===== src/rtl/nmr_bstrm_pkg.sv =====
// Shared types and command-word field layout for the multi-channel bitstream generator.
// Field offsets are functions of the channel count and the duration/loop widths.
package nmr_bstrm_pkg;

    typedef enum logic [1:0] {
        ST_IDLE  = 2'd0,
        ST_PRIME = 2'd1,
        ST_RUN   = 2'd2,
        ST_END   = 2'd3
    } state_e;

    localparam int LVL_LSB = 0;

    function automatic int dur_lsb(input int nch);
        return nch;
    endfunction

    function automatic int lcnt_lsb(input int nch, input int dur_w);
        return nch + dur_w;
    endfunction

    function automatic int loop_start_bit(input int nch, input int dur_w, input int loop_w);
        return nch + dur_w + loop_w;
    endfunction

    function automatic int loop_end_bit(input int nch, input int dur_w, input int loop_w);
        return nch + dur_w + loop_w + 1;
    endfunction

    function automatic int seq_end_bit(input int nch, input int dur_w, input int loop_w);
        return nch + dur_w + loop_w + 2;
    endfunction

    function automatic int word_used_w(input int nch, input int dur_w, input int loop_w);
        return nch + dur_w + loop_w + 3;
    endfunction

endpackage


===== src/rtl/nmr_bstrm_fetch.sv =====
// SRAM read pipeline: tracks in-flight reads through the fixed read latency and
// holds one prefetched word; the arriving word bypasses the buffer when consumed at once.
module nmr_bstrm_fetch #(
    parameter int W      = 55,
    parameter int RD_LAT = 2
) (
    input  logic         clk_i,
    input  logic         rst_ni,
    input  logic         flush_i,
    input  logic         rd_issue_i,
    input  logic [W-1:0] rd_dat_i,
    input  logic         consume_i,
    output logic         avail_o,
    output logic [W-1:0] word_o
);

    logic [RD_LAT-1:0] lat_q, lat_d;
    logic              buf_vld_q, buf_vld_d;
    logic [W-1:0]      buf_q;
    logic              arrive;
    logic              store;

    generate
        if (RD_LAT == 1) begin : g_lat1
            assign lat_d = rd_issue_i;
        end else begin : g_latn
            assign lat_d = {lat_q[RD_LAT-2:0], rd_issue_i};
        end
    endgenerate

    assign arrive  = lat_q[RD_LAT-1];
    assign avail_o = buf_vld_q | arrive;
    assign word_o  = buf_vld_q ? buf_q : rd_dat_i;

    // Arriving data is kept unless it is being consumed straight off the bus.
    always_comb begin
        store     = arrive && !flush_i && !(consume_i && !buf_vld_q);
        buf_vld_d = buf_vld_q;
        if (flush_i) begin
            buf_vld_d = 1'b0;
        end else if (store) begin
            buf_vld_d = 1'b1;
        end else if (consume_i) begin
            buf_vld_d = 1'b0;
        end
    end

    always_ff @(posedge clk_i or negedge rst_ni) begin
        if (!rst_ni) begin
            lat_q     <= '0;
            buf_vld_q <= 1'b0;
        end else begin
            lat_q     <= flush_i ? '0 : lat_d;
            buf_vld_q <= buf_vld_d;
        end
    end

    always_ff @(posedge clk_i) begin
        if (store) begin
            buf_q <= rd_dat_i;
        end
    end

endmodule


===== src/rtl/nmr_bstrm_mch_gen.sv =====
// Multi-channel bitstream generator: steps through SRAM command words, holding each
// word's channel levels for its duration, with one-word prefetch and one loop level.
module nmr_bstrm_mch_gen
    import nmr_bstrm_pkg::*;
#(
    parameter int                NCH               = 4,
    parameter int                DUR_WIDTH         = 32,
    parameter int                LOOP_WIDTH        = 16,
    parameter int                SRAM_ADDR_WIDTH   = 8,
    parameter int                SRAM_DAT_WIDTH    = 128,
    parameter int                SRAM_BYTEEN_WIDTH = 16,
    parameter int                SRAM_RD_LAT       = 2,
    parameter logic [NCH-1:0]    IDLE_LEVEL        = '0
) (
    input  logic                         CLK,
    input  logic                         RST,
    input  logic                         START,
    input  logic                         ABORT,
    input  logic [SRAM_ADDR_WIDTH-1:0]   START_ADDR,
    output logic                         BUSY,
    output logic                         DONE,
    output logic                         UNDERRUN,
    output logic [SRAM_ADDR_WIDTH-1:0]   SRAM_ADDR,
    output logic                         SRAM_CS,
    output logic                         SRAM_CLKEN,
    output logic                         SRAM_WR,
    output logic [SRAM_DAT_WIDTH-1:0]    SRAM_WR_DAT,
    output logic [SRAM_BYTEEN_WIDTH-1:0] SRAM_BYTEEN,
    input  logic [SRAM_DAT_WIDTH-1:0]    SRAM_RD_DAT,
    output logic [NCH-1:0]               OUT
);

    localparam int DUR_LSB  = dur_lsb(NCH);
    localparam int LCNT_LSB = lcnt_lsb(NCH, DUR_WIDTH);
    localparam int LS_BIT   = loop_start_bit(NCH, DUR_WIDTH, LOOP_WIDTH);
    localparam int LE_BIT   = loop_end_bit(NCH, DUR_WIDTH, LOOP_WIDTH);
    localparam int SE_BIT   = seq_end_bit(NCH, DUR_WIDTH, LOOP_WIDTH);
    localparam int USED_W   = word_used_w(NCH, DUR_WIDTH, LOOP_WIDTH);

    localparam logic [SRAM_ADDR_WIDTH-1:0] ADDR_ONE = 1;
    localparam logic [DUR_WIDTH-1:0]       DUR_ONE  = 1;
    localparam logic [LOOP_WIDTH:0]        ITER_ONE = 1;

    generate
        if (USED_W > SRAM_DAT_WIDTH) begin : g_bad_width
            $error("nmr_bstrm_mch_gen: command word fields exceed SRAM_DAT_WIDTH");
        end
        if (SRAM_RD_LAT < 1) begin : g_bad_lat
            $error("nmr_bstrm_mch_gen: SRAM_RD_LAT must be at least 1");
        end
        if (USED_W < SRAM_DAT_WIDTH) begin : g_unused
            logic unused_rd_bits;
            assign unused_rd_bits = ^SRAM_RD_DAT[SRAM_DAT_WIDTH-1:USED_W];
        end
    endgenerate

    state_e                     state_q, state_d;
    logic [NCH-1:0]             out_q;
    logic [DUR_WIDTH-1:0]       cnt_q;
    logic                       cur_end_q;
    logic [LOOP_WIDTH-1:0]      iter_q, iter_nx, iter_base;
    logic [SRAM_ADDR_WIDTH-1:0] loop_addr_q, loop_addr_nx, addr_q, next_addr;
    logic                       cs_q, done_q, underrun_q;

    logic                       avail;
    logic [USED_W-1:0]          word;
    logic [NCH-1:0]             w_lvl;
    logic [DUR_WIDTH-1:0]       w_dur, dur_ld;
    logic [LOOP_WIDTH-1:0]      w_lcnt;
    logic                       w_ls, w_le, w_se;
    logic                       reentry;
    logic [LOOP_WIDTH:0]        iter_inc;

    logic run, expire, accept_start, load, issue, underrun_evt, finish, busy;

    nmr_bstrm_fetch #(
        .W      (USED_W),
        .RD_LAT (SRAM_RD_LAT)
    ) u_fetch (
        .clk_i      (CLK),
        .rst_ni     (RST),
        .flush_i    (ABORT),
        .rd_issue_i (cs_q),
        .rd_dat_i   (SRAM_RD_DAT[USED_W-1:0]),
        .consume_i  (load),
        .avail_o    (avail),
        .word_o     (word)
    );

    assign w_lvl  = word[LVL_LSB +: NCH];
    assign w_dur  = word[DUR_LSB +: DUR_WIDTH];
    assign w_lcnt = word[LCNT_LSB +: LOOP_WIDTH];
    assign w_ls   = word[LS_BIT];
    assign w_le   = word[LE_BIT];
    assign w_se   = word[SE_BIT];
    assign dur_ld = (w_dur == '0) ? DUR_ONE : w_dur;

    // addr_q still holds the incoming word's own address when it is loaded.
    always_comb begin
        reentry      = (iter_q != '0) && (addr_q == loop_addr_q);
        loop_addr_nx = loop_addr_q;
        iter_base    = iter_q;
        if (w_ls && !reentry) begin
            loop_addr_nx = addr_q;
            iter_base    = '0;
        end
        iter_inc  = {1'b0, iter_base} + ITER_ONE;
        next_addr = addr_q + ADDR_ONE;
        iter_nx   = iter_base;
        if (w_le) begin
            if (iter_inc < {1'b0, w_lcnt}) begin
                next_addr = loop_addr_nx;
                iter_nx   = iter_inc[LOOP_WIDTH-1:0];
            end else begin
                iter_nx   = '0;
            end
        end
    end

    always_ff @(posedge CLK or negedge RST) begin
        if (!RST) begin
            state_q <= ST_IDLE;
        end else begin
            state_q <= state_d;
        end
    end

    always_comb begin
        state_d = state_q;
        if (ABORT) begin
            state_d = ST_IDLE;
        end else begin
            case (state_q)
                ST_IDLE:  if (START) state_d = ST_PRIME;
                ST_PRIME: if (avail) state_d = ST_RUN;
                ST_RUN:   if (expire && cur_end_q) state_d = ST_END;
                ST_END:   state_d = ST_IDLE;
                default:  state_d = ST_IDLE;
            endcase
        end
    end

    always_comb begin
        run          = (state_q == ST_RUN);
        expire       = (cnt_q == DUR_ONE);
        accept_start = !ABORT && (state_q == ST_IDLE) && START;
        finish       = !ABORT && run && expire && cur_end_q;
        load         = !ABORT && avail &&
                       ((state_q == ST_PRIME) || (run && expire && !cur_end_q));
        underrun_evt = !ABORT && run && expire && !cur_end_q && !avail;
        issue        = accept_start || (load && !w_se);
        busy         = (state_q == ST_PRIME) || run;
    end

    always_ff @(posedge CLK or negedge RST) begin
        if (!RST) begin
            out_q       <= IDLE_LEVEL;
            cnt_q       <= DUR_ONE;
            cur_end_q   <= 1'b0;
            iter_q      <= '0;
            loop_addr_q <= '0;
            addr_q      <= '0;
            cs_q        <= 1'b0;
            done_q      <= 1'b0;
            underrun_q  <= 1'b0;
        end else begin
            cs_q <= issue;
            if (issue) begin
                addr_q <= accept_start ? START_ADDR : next_addr;
            end
            if (ABORT || finish) begin
                out_q <= IDLE_LEVEL;
            end else if (load) begin
                out_q <= w_lvl;
            end
            if (load) begin
                cnt_q       <= dur_ld;
                cur_end_q   <= w_se;
                loop_addr_q <= loop_addr_nx;
                iter_q      <= iter_nx;
            end else if (run && !expire) begin
                cnt_q <= cnt_q - DUR_ONE;
            end else if (accept_start) begin
                iter_q <= '0;
            end
            if (ABORT || accept_start) begin
                done_q <= 1'b0;
            end else if (finish) begin
                done_q <= 1'b1;
            end
            if (accept_start) begin
                underrun_q <= 1'b0;
            end else if (underrun_evt) begin
                underrun_q <= 1'b1;
            end
        end
    end

    assign BUSY        = busy;
    assign DONE        = done_q;
    assign UNDERRUN    = underrun_q;
    assign OUT         = out_q;
    assign SRAM_ADDR   = addr_q;
    assign SRAM_CS     = cs_q;
    assign SRAM_CLKEN  = cs_q;
    assign SRAM_WR     = 1'b0;
    assign SRAM_WR_DAT = '0;
    assign SRAM_BYTEEN = '1;

endmodule

===== config.mk =====
export PLATFORM = ihp-sg13g2
export DESIGN_NAME = nmr_bstrm_mch_gen
export DESIGN_NICKNAME = d
export VERILOG_FILES = /design/src/rtl/nmr_bstrm_pkg.sv /design/src/rtl/nmr_bstrm_fetch.sv /design/src/rtl/nmr_bstrm_mch_gen.sv
export SDC_FILE = /design/constraint.sdc
export NUM_CORES = 1
export LEC_CHECK = 0
export BUFFER_PORTS_ARGS = -buffer_cell sg13g2_buf_4
export CORE_MARGIN = 24
export CORE_UTILIZATION = 31
export CTS_BUF_LIST = sg13g2_buf_2 sg13g2_buf_4 sg13g2_buf_8
export CTS_CLUSTER_SIZE = 7
export DETAILED_ROUTE_END_ITERATION = 16
export GPL_ROUTABILITY_DRIVEN = 0
export PLACE_DENSITY = 0.55
export SETUP_SLACK_MARGIN = 0.02
export SYNTH_ARGS = -nofsm -noshare
export SYNTH_HDL_FRONTEND = slang
export SYNTH_SLANG_ARGS = --single-unit

===== constraint.sdc =====
create_clock -name CLK -period 4.6 [get_ports CLK]
set_input_delay 0.69 -clock CLK [delete_from_list [all_inputs] [get_ports CLK]]
set_output_delay 0.69 -clock CLK [all_outputs]
set_load 0.03 [all_outputs]

===== ihp-sg13g2_excerpts/config.mk =====
# From ihp-sg13g2/config.mk (excerpt)
# A value set with ?= is a default, which the design's own settings replace.
export DONT_USE_CELLS += \
sg13g2_lgcp_1 \
sg13g2_sighold \
sg13g2_slgcp_1 \
sg13g2_dfrbp_2
export CORE_MARGIN ?= 17.5
export PLACE_DENSITY ?= 0.65
export MIN_ROUTING_LAYER    ?= Metal2
export MAX_ROUTING_LAYER    ?= Metal5

===== ihp-sg13g2_excerpts/tech.lef =====
# From ihp-sg13g2/lef/sg13g2_tech.lef (excerpt)
LAYER Metal2
  TYPE ROUTING ;
  DIRECTION VERTICAL ;
  PITCH 0.48 ;
  WIDTH 0.20 ;
END Metal2
LAYER Metal3
  TYPE ROUTING ;
  DIRECTION HORIZONTAL ;
  PITCH 0.42 ;
  WIDTH 0.20 ;
END Metal3
LAYER Metal4
  TYPE ROUTING ;
  DIRECTION VERTICAL ;
  PITCH 0.48 ;
  WIDTH 0.20 ;
END Metal4
LAYER Metal5
  TYPE ROUTING ;
  DIRECTION HORIZONTAL ;
  PITCH 0.42 ;
  WIDTH 0.20 ;
END Metal5
# From ihp-sg13g2/lef/sg13g2_stdcell.lef (excerpt)
SITE CoreSite
  CLASS CORE ;
  SIZE 0.48 BY 3.78 ;
END CoreSite

===== ihp-sg13g2_excerpts/setRC.tcl =====
# From ihp-sg13g2/setRC.tcl (excerpt)
# Resistance in kohm and capacitance in pF, per um of wire. Final timing uses extracted values instead.
set_layer_rc -layer Metal2 -resistance 2.53519E-03 -capacitance 1.69121E-04
set_layer_rc -layer Metal3 -resistance 1.54329E-03 -capacitance 1.82832E-04
set_layer_rc -layer Metal4 -resistance 6.31424E-04 -capacitance 1.66454E-04
set_layer_rc -layer Metal5 -resistance 6.84051E-04 -capacitance 8.57431E-05
set_wire_rc -signal -resistance 2.07259E-03 -capacitance 1.73072E-04
set_wire_rc -clock -resistance 2.48603E-03 -capacitance 1.44812E-04

===== ihp-sg13g2_excerpts/cells.lib =====
/* Excerpt of the cell library that the flow read, with its values unchanged. Cells: for some kinds
   of gate, the type with the most instances after synthesis of run 1. Some cells of the worst setup
   path after layout of run 1 are included. Delay tables are given for some arcs of that path, cut
   to the rows and columns near its slews and loads. Of an arc's conditions, only those that set its
   delay on the path are kept. Everything else is left out. */
/* ihp-sg13g2/lib/sg13g2_stdcell_typ_1p20V_25C.lib */
library (sg13g2_stdcell_typ_1p20V_25C) {
  delay_model : table_lookup;
  capacitive_load_unit (1,pf);
  leakage_power_unit : "1pW";
  time_unit : "1ns";
  voltage_unit : "1V";
  nom_temperature : 25;
  nom_voltage : 1.2;
  operating_conditions (sg13g2_stdcell_typ_1p20V_25C) {
    process : 1;
    temperature : 25;
    voltage : 1.2;
  }
  lu_table_template (TIMING_DELAY_7x7ds1) {
    variable_1 : input_net_transition;
    variable_2 : total_output_net_capacitance;
  }
  cell (sg13g2_a221oi_1) {
    area : 14.5152;
    pin (Y) {
      direction : "output";
      function : "!((A1*A2)+(B1*B2)+C1)";
      max_capacitance : 0.3;
      timing () {
        related_pin : "C1";
        timing_sense : negative_unate;
        timing_type : combinational;
        when : "(!A1 * !A2 * B1 * !B2)";
        cell_rise (TIMING_DELAY_7x7ds1) {
          index_1 ("0.0186, 0.0966");
          index_2 ("0.001, 0.0234, 0.039");
          values ( \
            "0.0608354, 0.227885, 0.341697", \
            "0.0892334, 0.26018, 0.37449" \
          );
        }
      }
    }
    pin (A1) {
      direction : "input";
      capacitance : 0.00296655;
      rise_capacitance : 0.00294125;
      fall_capacitance : 0.00299185;
    }
    pin (A2) {
      direction : "input";
      capacitance : 0.00300247;
      rise_capacitance : 0.00305076;
      fall_capacitance : 0.00295419;
    }
    pin (B1) {
      direction : "input";
      capacitance : 0.00292453;
      rise_capacitance : 0.00291621;
      fall_capacitance : 0.00293285;
    }
    pin (B2) {
      direction : "input";
      capacitance : 0.00302059;
      rise_capacitance : 0.00308525;
      fall_capacitance : 0.00295594;
    }
    pin (C1) {
      direction : "input";
      capacitance : 0.0028559;
      rise_capacitance : 0.00293337;
      fall_capacitance : 0.00277843;
    }
  }
  cell (sg13g2_and2_1) {
    area : 9.072;
    pin (X) {
      direction : "output";
      function : "(A*B)";
      max_capacitance : 0.3;
      timing () {
        related_pin : "A";
        timing_sense : positive_unate;
        timing_type : combinational;
        cell_rise (TIMING_DELAY_7x7ds1) {
          index_1 ("0.174, 0.3294");
          index_2 ("0.001, 0.0234");
          values ( \
            "0.119611, 0.190195", \
            "0.149466, 0.222967" \
          );
        }
      }
    }
    pin (A) {
      direction : "input";
      capacitance : 0.00254256;
      rise_capacitance : 0.00254437;
      fall_capacitance : 0.00254074;
    }
    pin (B) {
      direction : "input";
      capacitance : 0.00253612;
      rise_capacitance : 0.0025895;
      fall_capacitance : 0.00248274;
    }
  }
  cell (sg13g2_buf_1) {
    area : 7.2576;
    cell_leakage_power : 110.317;
    pin (X) {
      direction : "output";
      function : "A";
      max_capacitance : 0.3;
    }
    pin (A) {
      direction : "input";
      capacitance : 0.00226339;
      rise_capacitance : 0.00229273;
      fall_capacitance : 0.00223405;
    }
  }
  cell (sg13g2_dfrbpq_1) {
    area : 48.9888;
    cell_leakage_power : 510.516;
    pin (Q) {
      direction : "output";
      function : "IQ";
      max_capacitance : 0.3;
      timing () {
        related_pin : "CLK";
        timing_sense : non_unate;
        timing_type : rising_edge;
        cell_rise (TIMING_DELAY_7x7ds1) {
          index_1 ("0.0186, 0.0966, 0.174");
          index_2 ("0.0234, 0.039");
          values ( \
            "0.221556, 0.264872", \
            "0.259702, 0.303134", \
            "0.28525, 0.328671" \
          );
        }
      }
    }
    pin (CLK) {
      direction : "input";
      capacitance : 0.00276968;
      rise_capacitance : 0.00296935;
      fall_capacitance : 0.00253673;
    }
    pin (D) {
      direction : "input";
      capacitance : 0.00141962;
      rise_capacitance : 0.00140953;
      fall_capacitance : 0.00142972;
    }
    pin (RESET_B) {
      direction : "input";
      capacitance : 0.00508666;
      rise_capacitance : 0.00509659;
      fall_capacitance : 0.00507838;
    }
    ff (IQ,IQN) {
      clear : "RESET_B'";
      clocked_on : "CLK";
      next_state : "D";
    }
  }
  cell (sg13g2_mux2_1) {
    area : 18.144;
    cell_leakage_power : 246.339;
    pin (X) {
      direction : "output";
      function : "(!S*A0)+(S*A1)";
      max_capacitance : 0.3;
    }
    pin (A0) {
      direction : "input";
      capacitance : 0.00278055;
      rise_capacitance : 0.00282301;
      fall_capacitance : 0.00273808;
    }
    pin (A1) {
      direction : "input";
      capacitance : 0.00288461;
      rise_capacitance : 0.0029269;
      fall_capacitance : 0.00284232;
    }
    pin (S) {
      direction : "input";
      capacitance : 0.00505031;
      rise_capacitance : 0.00509659;
      fall_capacitance : 0.00500403;
    }
  }
  cell (sg13g2_nand3_1) {
    area : 9.072;
    pin (Y) {
      direction : "output";
      function : "!(A*B*C)";
      max_capacitance : 0.3;
      timing () {
        related_pin : "B";
        timing_sense : negative_unate;
        timing_type : combinational;
        cell_fall (TIMING_DELAY_7x7ds1) {
          index_1 ("0.0186, 0.0966, 0.174");
          index_2 ("0.039, 0.0648");
          values ( \
            "0.281644, 0.435409", \
            "0.316535, 0.470481", \
            "0.349713, 0.504202" \
          );
        }
      }
    }
    pin (A) {
      direction : "input";
      capacitance : 0.00287977;
      rise_capacitance : 0.00291574;
      fall_capacitance : 0.0028438;
    }
    pin (B) {
      direction : "input";
      capacitance : 0.00300949;
      rise_capacitance : 0.00311491;
      fall_capacitance : 0.00290407;
    }
    pin (C) {
      direction : "input";
      capacitance : 0.00297917;
      rise_capacitance : 0.00310025;
      fall_capacitance : 0.00285809;
    }
  }
  cell (sg13g2_o21ai_1) {
    area : 9.072;
    pin (Y) {
      direction : "output";
      function : "!((A1+A2)*B1)";
      max_capacitance : 0.3;
      timing () {
        related_pin : "A2";
        timing_sense : negative_unate;
        timing_type : combinational;
        cell_rise (TIMING_DELAY_7x7ds1) {
          index_1 ("0.0966, 0.174, 0.3294");
          index_2 ("0.001, 0.0234, 0.039");
          values ( \
            "0.0878974, 0.251992, 0.359716", \
            "0.108542, 0.286795, 0.394957", \
            "0.138326, 0.351492, 0.466028" \
          );
        }
      }
    }
    pin (A1) {
      direction : "input";
      capacitance : 0.00337155;
      rise_capacitance : 0.00346418;
      fall_capacitance : 0.00327892;
    }
    pin (A2) {
      direction : "input";
      capacitance : 0.0033406;
      rise_capacitance : 0.00352754;
      fall_capacitance : 0.00315366;
    }
    pin (B1) {
      direction : "input";
      capacitance : 0.00320963;
      rise_capacitance : 0.00329962;
      fall_capacitance : 0.00311964;
    }
  }
  cell (sg13g2_or3_1) {
    area : 12.7008;
    pin (X) {
      direction : "output";
      function : "(A+B+C)";
      max_capacitance : 0.3;
      timing () {
        related_pin : "B";
        timing_sense : positive_unate;
        timing_type : combinational;
        cell_fall (TIMING_DELAY_7x7ds1) {
          index_1 ("0.0186, 0.0966, 0.174, 0.3294");
          index_2 ("0.001, 0.0234");
          values ( \
            "0.128107, 0.203094", \
            "0.156272, 0.231527", \
            "0.177169, 0.254006", \
            "0.209146, 0.28931" \
          );
        }
      }
    }
    pin (A) {
      direction : "input";
      capacitance : 0.00259423;
      rise_capacitance : 0.00260481;
      fall_capacitance : 0.00258366;
    }
    pin (B) {
      direction : "input";
      capacitance : 0.00252763;
      rise_capacitance : 0.00256438;
      fall_capacitance : 0.00249088;
    }
    pin (C) {
      direction : "input";
      capacitance : 0.00240308;
      rise_capacitance : 0.00249939;
      fall_capacitance : 0.00230678;
    }
  }
}

Word level (Yosys, flattened, before mapping)

Cells that the tools add are included.

Register bits after elaboration: 132
Input bits: 140
Output and inout bits: 162
Logic and storage cells: 99

Add/sub/neg operators: 3
Magnitude comparators: 1
Eq/ne operators: 9
Multiplexer cells: 29
Bitwise operators: 1
Reduce and logical (&&, ||, !) cells: 43

Operator list:

| cell                    | count |
|---|---|
| $mux W16                | 6 |
| $mux W32                | 3 |
| $mux W55                | 1 |
| $eq A32 B1 Y1 const B   | 1 |
| $logic_not A32 Y1       | 1 |
| $mux W8                 | 4 |
| $sub A32 B1 Y32 const B | 1 |
| $logic_and A1 B1 Y1     | 19 |
| $add A16 B1 Y17 const B | 1 |
| $lt A17 B16 Y1          | 1 |
| $reduce_bool A16 Y1     | 1 |
| $mux W2                 | 5 |
| $reduce_bool A2 Y1      | 5 |
| $add A8 B1 Y8 const B   | 1 |
| $eq A8 B8 Y1            | 1 |
| $logic_not A1 Y1        | 8 |
| $mux W4                 | 2 |
| $pmux W2 S4             | 1 |
| $mux W1                 | 7 |
| $ne A3 B3 Y1 const B    | 2 |
| $logic_or A1 B1 Y1      | 5 |
| $eq A2 B2 Y1 const B    | 2 |
| $ne A3 B2 Y1 const B    | 1 |
| $reduce_and A3 Y1       | 1 |
| 6 further kinds         | 6 |

Logic depth before layout (Yosys ltp)

Gate-level depths: netlist of run 1.

Word-level depth: 10
Depth in mapped cells: 16
Mapped depth without buffers: 10

By module

A second synthesis of run 1 with hierarchy kept.

Cell total of the unflattened synthesis: 997
Area, all modules: 15622.7 um2

Modules (own cells, without submodules):

| module            | instances | cells an instance | area an instance (um2) |
|---|---|---|---|
| nmr_bstrm_mch_gen | 1         | 807               | 10395.4 |
| nmr_bstrm_fetch   | 1         | 190               | 5227.3 |

Least setup slack after synthesis of run 1

Ideal clock, no wire load.

Kind: input-to-reg
Start point: input SRAM_RD_DAT[47]
End point: register addr_q[7] (netlist: SRAM_ADDR[7])
Arrival: 2.034 ns
Data required time: 4.472 ns
Setup slack: 2.438 ns
Stages on the path: 11
Cell sequence: mux2_2 a21oi_1 o21ai_1 a221oi_1 and3_2 nand2_2 o21ai_1 a21o_1 buf_8 mux2_1 o21ai_1

Longest elaborated chain between the ends: 5

RTL lines:

| what                 | line                     | text |
|---|---|---|
| from (decl)          | nmr_bstrm_mch_gen.sv:29  | `input logic [SRAM_DAT_WIDTH-1:0] SRAM_RD_DAT,` |
| $mux W55             | nmr_bstrm_fetch.sv:33    | `assign word_o = buf_vld_q ? buf_q : rd_dat_i;` |
| $lt A17 B16 Y1       | nmr_bstrm_mch_gen.sv:111 | `if (iter_inc < {1'b0, w_lcnt}) begin` |
| $mux W8              | nmr_bstrm_mch_gen.sv:111 |  |
| $mux W8              | nmr_bstrm_mch_gen.sv:110 | `if (w_le) begin` |
| $mux W8              | nmr_bstrm_mch_gen.sv:169 | `addr_q <= accept_start ? START_ADDR : next_addr;` |
| to (signal assigned) | nmr_bstrm_mch_gen.sv:169 |  |
| to (decl)            | nmr_bstrm_mch_gen.sv:62  | `logic [SRAM_ADDR_WIDTH-1:0] loop_addr_q, loop_addr_nx, addr_q, next_addr;` |

No other way between the ends.
A chain may end at the register's enable or synchronous reset.

Final worst setup path of run 1

Start point: register iter_q[0]
End point: register iter_q[7]

Longest elaborated chain between the ends: 10

RTL lines:

| what                   | line                     | text |
|---|---|---|
| from (decl)            | nmr_bstrm_mch_gen.sv:61  | `logic [LOOP_WIDTH-1:0] iter_q, iter_nx, iter_base;` |
| from (signal assigned) | nmr_bstrm_mch_gen.sv:180 | `iter_q <= iter_nx;` |
| $reduce_bool A16 Y1    | nmr_bstrm_mch_gen.sv:100 | `reentry = (iter_q != '0) && (addr_q == loop_addr_q);` |
| $logic_and A1 B1 Y1    | nmr_bstrm_mch_gen.sv:100 |  |
| $logic_not A1 Y1       | nmr_bstrm_mch_gen.sv:103 | `if (w_ls && !reentry) begin` |
| $logic_and A1 B1 Y1    | nmr_bstrm_mch_gen.sv:103 |  |
| $mux W16 *             | nmr_bstrm_mch_gen.sv:103 |  |
| $add A16 B1 Y17        | nmr_bstrm_mch_gen.sv:107 | `iter_inc = {1'b0, iter_base} + ITER_ONE;` |
| $lt A17 B16 Y1         | nmr_bstrm_mch_gen.sv:111 |  |
| $mux W16               | nmr_bstrm_mch_gen.sv:111 |  |
| $mux W16 *             | nmr_bstrm_mch_gen.sv:110 |  |
| $mux W16 *             | nmr_bstrm_mch_gen.sv:176 | `if (load) begin` |

Every way passes the cells marked *; elsewhere a longest branch is shown, timed or not.

Use of the excerpt's cells after synthesis of run 1

Cells by type:

| cell                          | count | area of all instances (um2) |
|---|---|---|
| buf_1                         | 177   | 1284.6 |
| dfrbpq_1                      | 132   | 6466.5 |
| mux2_1                        | 104   | 1887.0 |
| o21ai_1                       | 78    | 707.6 |
| nand3_1                       | 34    | 308.4 |
| and2_1                        | 15    | 136.1 |
| a221oi_1                      | 10    | 145.2 |
| or3_1                         | 5     | 63.5 |
| types not in the excerpt (34) | 475   | 4916.0 |
| total                         | 1030  | 15914.9 |

Worst setup path after layout of run 1, arc by arc

Extracted parasitics: loads include the wires, and delays are computed at the effective capacitance, not at the whole load.

Kind: reg-to-reg
Clock arrival at the launching flip-flop: 0.3062 ns

Arcs:

| cell     | pins   | edge in and out | input wire delay (ns) | input slew (ns) | fanout | load (pF) | cell delay (ns) |
|---|---|---|---|---|---|---|---|
| dfrbpq_1 | CLK->Q | rise->rise      | 0.0000                | 0.0241          | 8      | 0.0390    | 0.2668 |
| nand3_1  | B->Y   | rise->fall      | 0.0010                | 0.1631          | 8      | 0.0535    | 0.4310 |
| buf_1    | A->X   | fall->fall      | 0.0011                | 0.4516          | 7      | 0.0385    | 0.2447 |
| buf_1    | A->X   | fall->fall      | 0.0007                | 0.1278          | 8      | 0.0342    | 0.1747 |
| or3_1    | B->X   | fall->fall      | 0.0005                | 0.1120          | 1      | 0.0034    | 0.1684 |
| nand3_1  | B->Y   | fall->rise      | 0.0000                | 0.0370          | 1      | 0.0036    | 0.0439 |
| nand3b_1 | B->Y   | rise->fall      | 0.0000                | 0.0453          | 1      | 0.0054    | 0.0923 |
| a221oi_1 | C1->Y  | fall->rise      | 0.0001                | 0.0730          | 2      | 0.0134    | 0.1742 |
| and2_1   | A->X   | rise->rise      | 0.0002                | 0.2638          | 1      | 0.0035    | 0.1450 |
| a221oi_1 | A1->Y  | rise->fall      | 0.0000                | 0.0366          | 2      | 0.0214    | 0.1515 |
| o21ai_1  | A2->Y  | fall->rise      | 0.0006                | 0.1611          | 4      | 0.0178    | 0.2372 |
| buf_1    | A->X   | rise->rise      | 0.0002                | 0.2153          | 8      | 0.0529    | 0.2608 |
| buf_1    | A->X   | rise->rise      | 0.0008                | 0.2204          | 8      | 0.0377    | 0.2201 |
| o21ai_1  | A1->Y  | rise->fall      | 0.0004                | 0.1597          | 1      | 0.0043    | 0.1036 |
| a21o_1   | A2->X  | fall->fall      | 0.0000                | 0.0670          | 1      | 0.0032    | 0.1264 |

Arrival: 3.1525 ns
Data required time: 4.7804 ns
Setup slack: 1.6279 ns

==> results of run 1 <==
[state kept, by name, indices dropped and copies added (netlist names), 2 cells and up]
name / count
state_q: 2
loop_addr_q: 8
SRAM_ADDR: 8
OUT: 4
u_fetch.buf_q: 55
u_fetch.lat_q: 2
iter_q: 16
cnt_q: 32
[final timing paths]
kind                                   from  cells after the start  slack, ps          endpoint
min in group asynchronous               RST                      1        610    loop_addr_q[6]
hold / removal             u_fetch.lat_q[0]                      1        250  u_fetch.lat_q[1]
setup / recovery                  iter_q[0]                     14       1630         iter_q[7]
hold reg to reg            u_fetch.lat_q[0]                      1        250  u_fetch.lat_q[1]
max in group asynchronous               RST                      4       3190         cnt_q[26]
setup reg to reg                  iter_q[0]                     14       1630         iter_q[7]
[power by group]
part	internal (W)	total, W	switching (W)
Combinational	0.000232	0.000495	0.000263
Clock	0.000780	0.00117	0.000392
Sequential	0.00191	0.00203	0.000126
[cell usage in the layout, fill, tap and decap left out, types with 44 or more instances in the layout]
| cell type | n |
|---|---|
| nor2_1 | 44 |
| dfrbpq_1 | 132 |
| buf_1 | 63 |
| o21ai_1 | 78 |
| buf_8 | 49 |
| tiehi | 71 |
| tielo | 129 |
| buf_4 | 83 |
| mux2_1 | 104 |
| nand2_1 | 77 |
[layer usage]
layer,vias up,share of wire [%]
Metal5,-,0
Metal4,0,1.1
Metal3,53,48
Metal2,3176,51
Metal1,3696,-
[worst max-delay path, stage by stage, from the launching register on]
cell and delay [ps]:
dfrbpq_1 270, nand3_1 430, buf_1 240, buf_1 170, or3_1 170, nand3_1 40
nand3b_1 90, a221oi_1 170, and2_1 150, a221oi_1 150, o21ai_1 240, buf_1 260
buf_1 220, o21ai_1 100, a21o_1 130
[cell type report]
type | instances | area share, %
tie cells | 200 | 7.96
repair buffers | 146 | 9.11
clock inverters | 4 | 0.119
clock buffers | 49 | 6.33
flip-flops and latches | 132 | 35.4
multi-input cells | 647 | 40.0
inverters | 35 | 1.06
[stage by stage]
stage          utilization (%)  area, um^2  total power [W]  hold slack [ps]
2_1_floorplan                -       17400          0.00241              246
3_3_place_gp              33.8       17100          0.00252              251
3_5_place_dp              33.8       17100          0.00253              248
4_1_cts                   36.1       18200          0.00371              254
5_1_grt                   36.1       18200          0.00384              256
6_report                  36.1       18200          0.00370              254
[cells by family (layout without fill, tap and decap cells)]
family          count (synthesis)  count (layout)  synth area share (%)
xor+xnor                       25              25                  2.28
mux                           108             108                  12.4
compound gates                173             173                  11.0
simple gates                  341             341                  20.2
other cells                     2             200                0.0912
buf+inv                       249             234                  13.5
flops                         132             132                  40.6
==> out/qor.txt, run 1 <==
Iter 0 DRT Violations: 279
Area growth, synth to finish: 14.6%
Crit-path max FO: 8
Worst setup SP type: register
Mapped Avg Cell Area: 15.5 um^2
WP data arrival: 3150 ps
Area contributors post-synth: dfrbpq_1 41%, mux2_1 12%, buf_1 8.1%, o21ai_1 4.4%, nand2_1 3.5%
Seq. cell area: 0.00647 mm^2
Final ANT Viol Nets: 0
Final Hold Viols: 0
Multi-input gate area in the final layout: 0.00729 mm^2
Setup violations, final: 0
Post_cts resized: 0
Metal4 WL: 376 um
Routed length per instance: 29.1 um
Metal2 GRT Util: 13.9%
Final wirelength: 35.3 mm
Seq/Total Area, Yosys: 40.6%
Cells after synthesis: 1,030
Period utilization: 64.6%
# rows: 59
Final Critical Period: 2970 ps
Global-route wire length before repair: 52.4 mm
Number of buffers created by CTS: 49
RSZ-0062 raised after global routing: no
Main flop type after synthesis: dfrbpq_1
Slew Viols, Final: 0
Worst VDD drop: 3.10 mV
DRT Pass-1 Iters: 4
Critical Setup Path Class: register to register
Share of layout cells above drive strength 1: 13.2%
Setup TNS: 0 ps
Placed insts: 1,160
GR Util Metal3: 10.4%
Drt drc: 0
Vias after detailed routing: 6,925
Distinct cell type count after synthesis: 42
Final WS setup: 1630 ps
DRT Metal2 WL: 18.1 mm
Worst skew pair latency: 310 ps
F_max: 0.336 GHz
Port bufs: 83
Starting density of the core: 31.5%
Tot GR Track Use: 6.00%
I/O Pins: 302
Largest area contributor in the netlist: dfrbpq_1
Slew margin rel.: 76.3%
Root Driver: buf_8
Top cell type's share of synthesized area: 40.6%
Clock skew: 13.4 ps
LEAKAGE: 2110 nW
Pwr dens: 203 mW/mm^2
Die Y: 275 um
Flops & latches, synth: 132
Place WS: 1660 ps
ANT cells: 0
Vias in the first global route: 7,463
Die width: 275 um
Mapped cell area: 0.0159 mm^2
H-tree levels: 5
Failing checks: max-fanout violations
Hold Path Class: register to register
Worst-path clk slew: 30 ps
Metal3 routed WL: 16.8 mm
Synth warnings: 1
Vias per cell: 5.71
GRT Residual Overflow: 0
Area of the core: 0.0505 mm^2
Max-fanout violation count: 1
CP required: 4780 ps
Top cells by count, synth: 177 x buf_1, 132 x dfrbpq_1, 104 x mux2_1
Clock sink total: 132
TritonCTS clock tree: done
Metal4 Resource Use GR: 0%
Status: finished, violations left
Least-Margin Pin Slew: 593 ps
Die area: 0.0754 mm^2
# Taps: 0
Post-route non-filler standard cell count: 1,213
Layout net count: 1,351
Cts hold-fix bufs: 0
CP endpoint kind: register
Grt peak-use layer: Metal2
Number of fill cells: 3,240
Largest net degree at the start of global routing: 17
Max Cap Viol: 0
Number of post-CTS setup repair buffers: 0
Clk buf depth: 3
Initial antenna violation count: 0
HPWL after detailed placement: 28.5 mm
Most frequent cell after synthesis: buf_1
Note: power is estimated with default switching activity, not from simulation.
==> inputs of run 2 (changes only) <==
==> constraint.sdc (replaced) <==
create_clock -name CLK -period 2.9 [get_ports CLK]
set_input_delay 0.435 -clock CLK [delete_from_list [all_inputs] [get_ports CLK]]
set_output_delay 0.435 -clock CLK [all_outputs]
set_load 0.03 [all_outputs]
==> out/qor.txt, run 2 (synthesis results as in run 1) <==
Most frequent cells in the layout: 132 x dfrbpq_1, 129 x tielo, 104 x mux2_1
R2r startpoint: iter_q[0]
Reg2reg path depth: 14 (unchanged)
Hold Path End: u_fetch.lat_q[1]
Post_cts resized: 0 (unchanged)
Final ANT Viol Nets: 0 (unchanged)
DRT Pass-1 Iters: 4 (unchanged)
ANT cells: 0 (unchanged)
Number of buffers created by CTS: 49 (unchanged)
Initial antenna violation count: 0 (unchanged)
Final Hold Viols: 0 (unchanged)
Vias after detailed routing: 7,016 (+1.3%)
H-tree levels: 5 (unchanged)
Routed length per instance: 29.4 um (+0.95%)
Placed insts: 1,172 (+1.0%)
Final Critical Period: 2460 ps (-510 ps)
Max Cap Viol: 0 (unchanged)
Vias in the first global route: 7,504 (+0.55%)
Metal3 routed WL: 17.5 mm (+4.1%)
DRT Metal2 WL: 18.1 mm (-0.49%)
Hold Path Class: register to register
Iter 0 DRT Violations: 294 (+5.4%)
CP required: 3070 ps (-1710 ps)
Status: finished, violations left
RSZ-0062 raised after global routing: no
CP endpoint kind: register
LEAKAGE: 2100 nW (-0.32%)
Slew Viols, Final: 0 (unchanged)
Worst setup SP type: register
Max reg flops: 55 (unchanged)
# Taps: 0 (unchanged)
R2R Path End: SRAM_ADDR[0]
Most common cell after layout, fill and taps aside: dfrbpq_1
TritonCTS clock tree: done
WP data arrival: 2630 ps (-520 ps)
Critical Setup Path Class: register to register
Worst-path clk slew: 30 ps (about the same)
Least-Margin Pin Slew: 653 ps (+59.4 ps)
Max-fanout violation count: 1 (unchanged)
Final wirelength: 36.0 mm (+2.0%)
Failing checks: max-fanout violations
Setup TNS: 0 ps (unchanged)
GRT Residual Overflow: 0 (unchanged)
Drt drc: 0 (unchanged)
Die Y: 275 um (unchanged)
Post-route non-filler standard cell count: 1,225 (+0.99%)
Tot GR Track Use: 6.13% (+0.13 points)
# rows: 59 (unchanged)
Root Driver: buf_8
Area growth, synth to finish: 15.3%
Die area: 0.0754 mm^2 (unchanged)
Worst VDD drop: 6.87 mV (+120%)
R2R Setup Slk: 440 ps (-1190 ps)
Regs by FF count: u_fetch.buf_q x55, cnt_q x32, iter_q x16
Clock skew: 10.4 ps (-2.99 ps)
Clock sink total: 132 (unchanged)
Area of the core: 0.0505 mm^2 (unchanged)
Die width: 275 um (unchanged)
Worst skew pair latency: 300 ps (about the same)
Largest net degree at the start of global routing: 17 (unchanged)
HPWL after detailed placement: 29.1 mm (+2.0%)
Vias per cell: 5.73 (+0.32%)
F_max: 0.406 GHz (+21%)
Global-route wire length before repair: 53.5 mm (+2.2%)
Hold depth: 1 (unchanged)
I/O Pins: 302 (unchanged)
Pwr dens: 320 mW/mm^2 (+58%)
Share of layout cells above drive strength 1: 13.7% (+0.52 points)
Number of post-CTS setup repair buffers: 0 (unchanged)
Hold path startpoint: u_fetch.lat_q[0]
Crit-path max FO: 8 (unchanged)
Layout net count: 1,363 (+0.89%)
Clk buf depth: 3 (unchanged)
Starting density of the core: 31.5% (unchanged)
Setup violations, final: 0 (unchanged)
Cts hold-fix bufs: 0 (unchanged)
Reg with most FFs: u_fetch.buf_q
Slew margin rel.: 74.0% (-2.4 points)
Port bufs: 83 (unchanged)
Period utilization: 84.9% (+20 points)
Metal4 WL: 465 um (+24%)
==> run 2: how the worst max path moves through the flow <==
stage,endpoint,startpoint,slack (ps),cells past startpoint
floorplan,SRAM_ADDR[7],SRAM_ADDR[0],880,14
global placement,SRAM_ADDR[6],iter_q[0],490,14
detailed placement,iter_q[6],SRAM_ADDR[1],470,11
CTS,SRAM_ADDR[0],iter_q[0],460,14
global route,SRAM_ADDR[5],SRAM_ADDR[1],260,12
finish,SRAM_ADDR[0],iter_q[0],440,14
==> run 2: metrics by stage <==
stage | utilization, % | instance area [um^2] | setup slack (ps) | hold WS, ps | power [W]
after floorplan | - | 17400 | 882 | 246 | 0.00382
after global placement | 34.0 | 17200 | 489 | 250 | 0.00401
after detailed placement | 34.0 | 17200 | 471 | 250 | 0.00402
after CTS | 36.3 | 18300 | 458 | 252 | 0.00590
after global routing | 36.3 | 18300 | 256 | 238 | 0.00613
final | 36.3 | 18300 | 438 | 255 | 0.00587
==> run 2: layer usage <==
metal	part of all wire, %	global-route usage, %
Metal4	1.3	0
Metal5	0.019	0
Metal3	49	10.9
Metal2	50	13.9
==> run 2: worst max-delay path: stages (launching register included) <==
cell and delay (ps):
dfrbpq_1 270, nand3_1 290, buf_2 210, buf_1 120
nor4_1 180, nor4_1 90, or4_1 210, a21oi_1 110
a221oi_1 110, o21ai_1 120, buf_1 160, a21oi_2 160
buf_1 160, nand3_1 50, nand4_1 100
==> run 2: final cells by class <==
cell class | count | area (um^2)
inverters | 35 | 194
clock inverters | 4 | 21.8
flip-flops and latches | 132 | 6470
tie cells | 200 | 1450
clock buffers | 49 | 1160
multi-input cells | 647 | 7290
fillers | 3231 | 32200
repair buffers | 158 | 1760
==> run 2: report_power, final <==
part / total [W] / switching, W / internal, W
logic: 0.000798 / 0.000427 / 0.000371
clock network: 0.00186 / 0.000620 / 0.00124
registers: 0.00322 / 0.000194 / 0.00302
==> inputs of run 3 (changes only) <==
==> constraint.sdc (replaced) <==
create_clock -name CLK -period 2.4 [get_ports CLK]
set_input_delay 0.36 -clock CLK [delete_from_list [all_inputs] [get_ports CLK]]
set_output_delay 0.36 -clock CLK [all_outputs]
set_load 0.03 [all_outputs]
==> out/qor.txt, run 3 (synthesis results as in run 1) <==
P_sw: 0.00151 W (+22%)
Reg2reg path depth: 14 (unchanged)
Sequential Power Share: 54.5% (-0.3 points)
Tot GR Track Use: 6.20% (+0.061 points)
Status: finished, violations left
R2r startpoint: iter_q[0]
CP endpoint kind: register
Worst skew pair latency: 310 ps (about the same)
Clk buf depth: 3 (unchanged)
Port bufs: 83 (unchanged)
Iter 0 DRT Violations: 328 (+12%)
Area growth, synth to finish: 17.2%
Critical Setup Path Class: register to register
Regs by FF count: u_fetch.buf_q x55, cnt_q x32, iter_q x16
CP required: 2570 ps (-500 ps)
Layout net count: 1,392 (+2.1%)
Final Hold Viols: 0 (unchanged)
F_max: 0.453 GHz (+12%)
Pwr dens: 382 mW/mm^2 (+19%)
LEAKAGE: 2090 nW (-0.61%)
Routed length per instance: 28.8 um (-2.0%)
Number of buffers created by CTS: 49 (unchanged)
Hold depth: 2 (+1)
Clock skew: 7.45 ps (-2.98 ps)
Hold Path Class: input pin to register
WP data arrival: 2380 ps (-250 ps)
Die width: 275 um (unchanged)
Share of layout cells above drive strength 1: 14.4% (+0.72 points)
Cell area after layout: 0.0187 mm^2 (+1.7%)
Final wirelength: 36.1 mm (+0.29%)
Hold path startpoint: SRAM_RD_DAT[52]
Worst-path clk slew: 30 ps (about the same)
Cts hold-fix bufs: 0 (unchanged)
Clock power frac: 31.6% (about the same)
Final ANT Viol Nets: 0 (unchanged)
Area of the core: 0.0505 mm^2 (unchanged)
Root Driver: buf_8
RSZ-0062 raised after global routing: yes
Max-fanout violation count: 1 (unchanged)
Initial antenna violation count: 0 (unchanged)
Die area: 0.0754 mm^2 (unchanged)
Die Y: 275 um (unchanged)
Least-Margin Pin Slew: 518 ps (-135 ps)
ANT cells: 0 (unchanged)
Vias after detailed routing: 7,119 (+1.5%)
Worst VDD drop: 5.87 mV (-15%)
TritonCTS clock tree: done
Drt drc: 0 (unchanged)
H-tree levels: 5 (unchanged)
Setup violations, final: 0 (unchanged)
Worst setup SP type: register
Slew margin rel.: 79.4% (+5.4 points)
HPWL after detailed placement: 29.4 mm (+1.1%)
R2R Setup Slk: 190 ps (-240 ps)
Post-placement cell area: 0.0174 mm^2 (+1.4%)
Vias per cell: 5.68 (-0.88%)
Vias in the first global route: 7,669 (+2.2%)
Max Cap Viol: 0 (unchanged)
Switching share of power: 21.2% (+0.12 points)
Largest net degree at the start of global routing: 17 (unchanged)
I/O Pins: 302 (unchanged)
DRT Pass-1 Iters: 4 (unchanged)
Crit-path max FO: 8 (unchanged)
Most frequent cells in the layout: 132 x dfrbpq_1, 129 x tielo, 104 x mux2_1
Most common cell after layout, fill and taps aside: dfrbpq_1
Slew Viols, Final: 0 (unchanged)
R2R Path End: SRAM_ADDR[6]
# Taps: 0 (unchanged)
Global-route wire length before repair: 54.2 mm (+1.2%)
Final Critical Period: 2210 ps (-257 ps)
Reg with most FFs: u_fetch.buf_q
GRT Residual Overflow: 0 (unchanged)
Failing checks: max-fanout violations
# rows: 59 (unchanged)
Max reg flops: 55 (unchanged)
Period utilization: 91.9% (+7.0 points)
Setup TNS: 0 ps (unchanged)
Int Pwr: 0.00561 W (+21%)
Hold Path End: u_fetch.buf_q[52]
Part of the power in combinational logic: 13.9% (+0.3 points)
Clock sink total: 132 (unchanged)
Starting density of the core: 31.5% (unchanged)
==> run 3: cell types whose count changed in the layout (fill, tap and decap cells not counted) <==
cell    before  now
buf_4       83   91
buf_2        8   10
nor3_1      33   32
buf_1       67   84
nor3_2       7    8
buf_8       49   51
==> run 3: per-stage QoR <==
| stage | total power, W | std cells | hold slack (ps) | util (%) | setup WS (ps) |
|---|---|---|---|---|---|
| final | 0.00712 | 1254 | 250 | 36.9 | 195 |
| after CTS | 0.00715 | 1248 | 226 | 36.8 | 176 |
| after global routing | 0.00742 | 1254 | 211 | 36.9 | 12.0 |
| after floorplan | 0.00462 | 1228 | 246 | - | 382 |
| after global placement | 0.00486 | 1195 | 252 | 34.5 | 197 |
| after detailed placement | 0.00489 | 1195 | 253 | 34.5 | 186 |
==> run 3: worst max-delay path by stage <==
| stage | to | slack, ps | cells past startpoint | start |
|---|---|---|---|---|
| after CTS | iter_q[7] | 180 | 12 | loop_addr_q[0] |
| after detailed placement | iter_q[7] | 190 | 12 | loop_addr_q[0] |
| after global placement | u_fetch.buf_q[13] | 200 | 9 | cnt_q[9] |
| after global routing | SRAM_ADDR[6] | 10 | 10 | cnt_q[22] |
| after floorplan | SRAM_ADDR[7] | 380 | 14 | SRAM_ADDR[0] |
| final | SRAM_ADDR[6] | 190 | 14 | iter_q[0] |
==> run 3: power by group through the flow <==
stage	sequential (W)	combinational [W]	clock, W
after floorplan	0.00386	0.000755	0
after global routing	0.00393	0.00110	0.00239
after detailed placement	0.00391	0.000979	0
after CTS	0.00388	0.000987	0.00228
final	0.00388	0.000994	0.00225
after global placement	0.00389	0.000969	0
==> run 3: repair_timing <==
item | 4_1_cts | 5_1_grt
setup buffers | 0 | 6
setup endpoints to repair | 0 | 12
resized for setup | 0 | 2
==> run 3: worst max-delay path, stage by stage, from the launching register on <==
cell,delay (ps)
dfrbpq_1,270
nand3_1,140
buf_1,170
buf_1,140
nor4_1,180
nor4_1,90
or4_1,210
a21oi_1,100
a221oi_1,100
o21ai_1,110
buf_1,140
a21oi_2,120
buf_1,150
nand3_1,60
nand4_1,80
==> run 3: routing by layer <==
| metal | GRT usage, % | wire length [um] | part of all wire, % | vias up |
|---|---|---|---|---|
| Metal3 | 10.7 | 17300 | 48 | 63 |
| Metal5 | 0 | 0 | 0 | - |
| Metal2 | 14.3 | 18600 | 52 | 3262 |
| Metal1 | - | - | - | 3794 |
| Metal4 | 0.0339 | 225 | 0.62 | 0 |
==> run 3: layout make-up <==
type                    instances  area (um^2)
tie cells                     200         1450
repair buffers                187         2070
clock buffers                  49         1160
fillers                      3224        31900
flip-flops and latches        132         6470
inverters                      35          194
clock inverters                 4         21.8
multi-input cells             647         7300
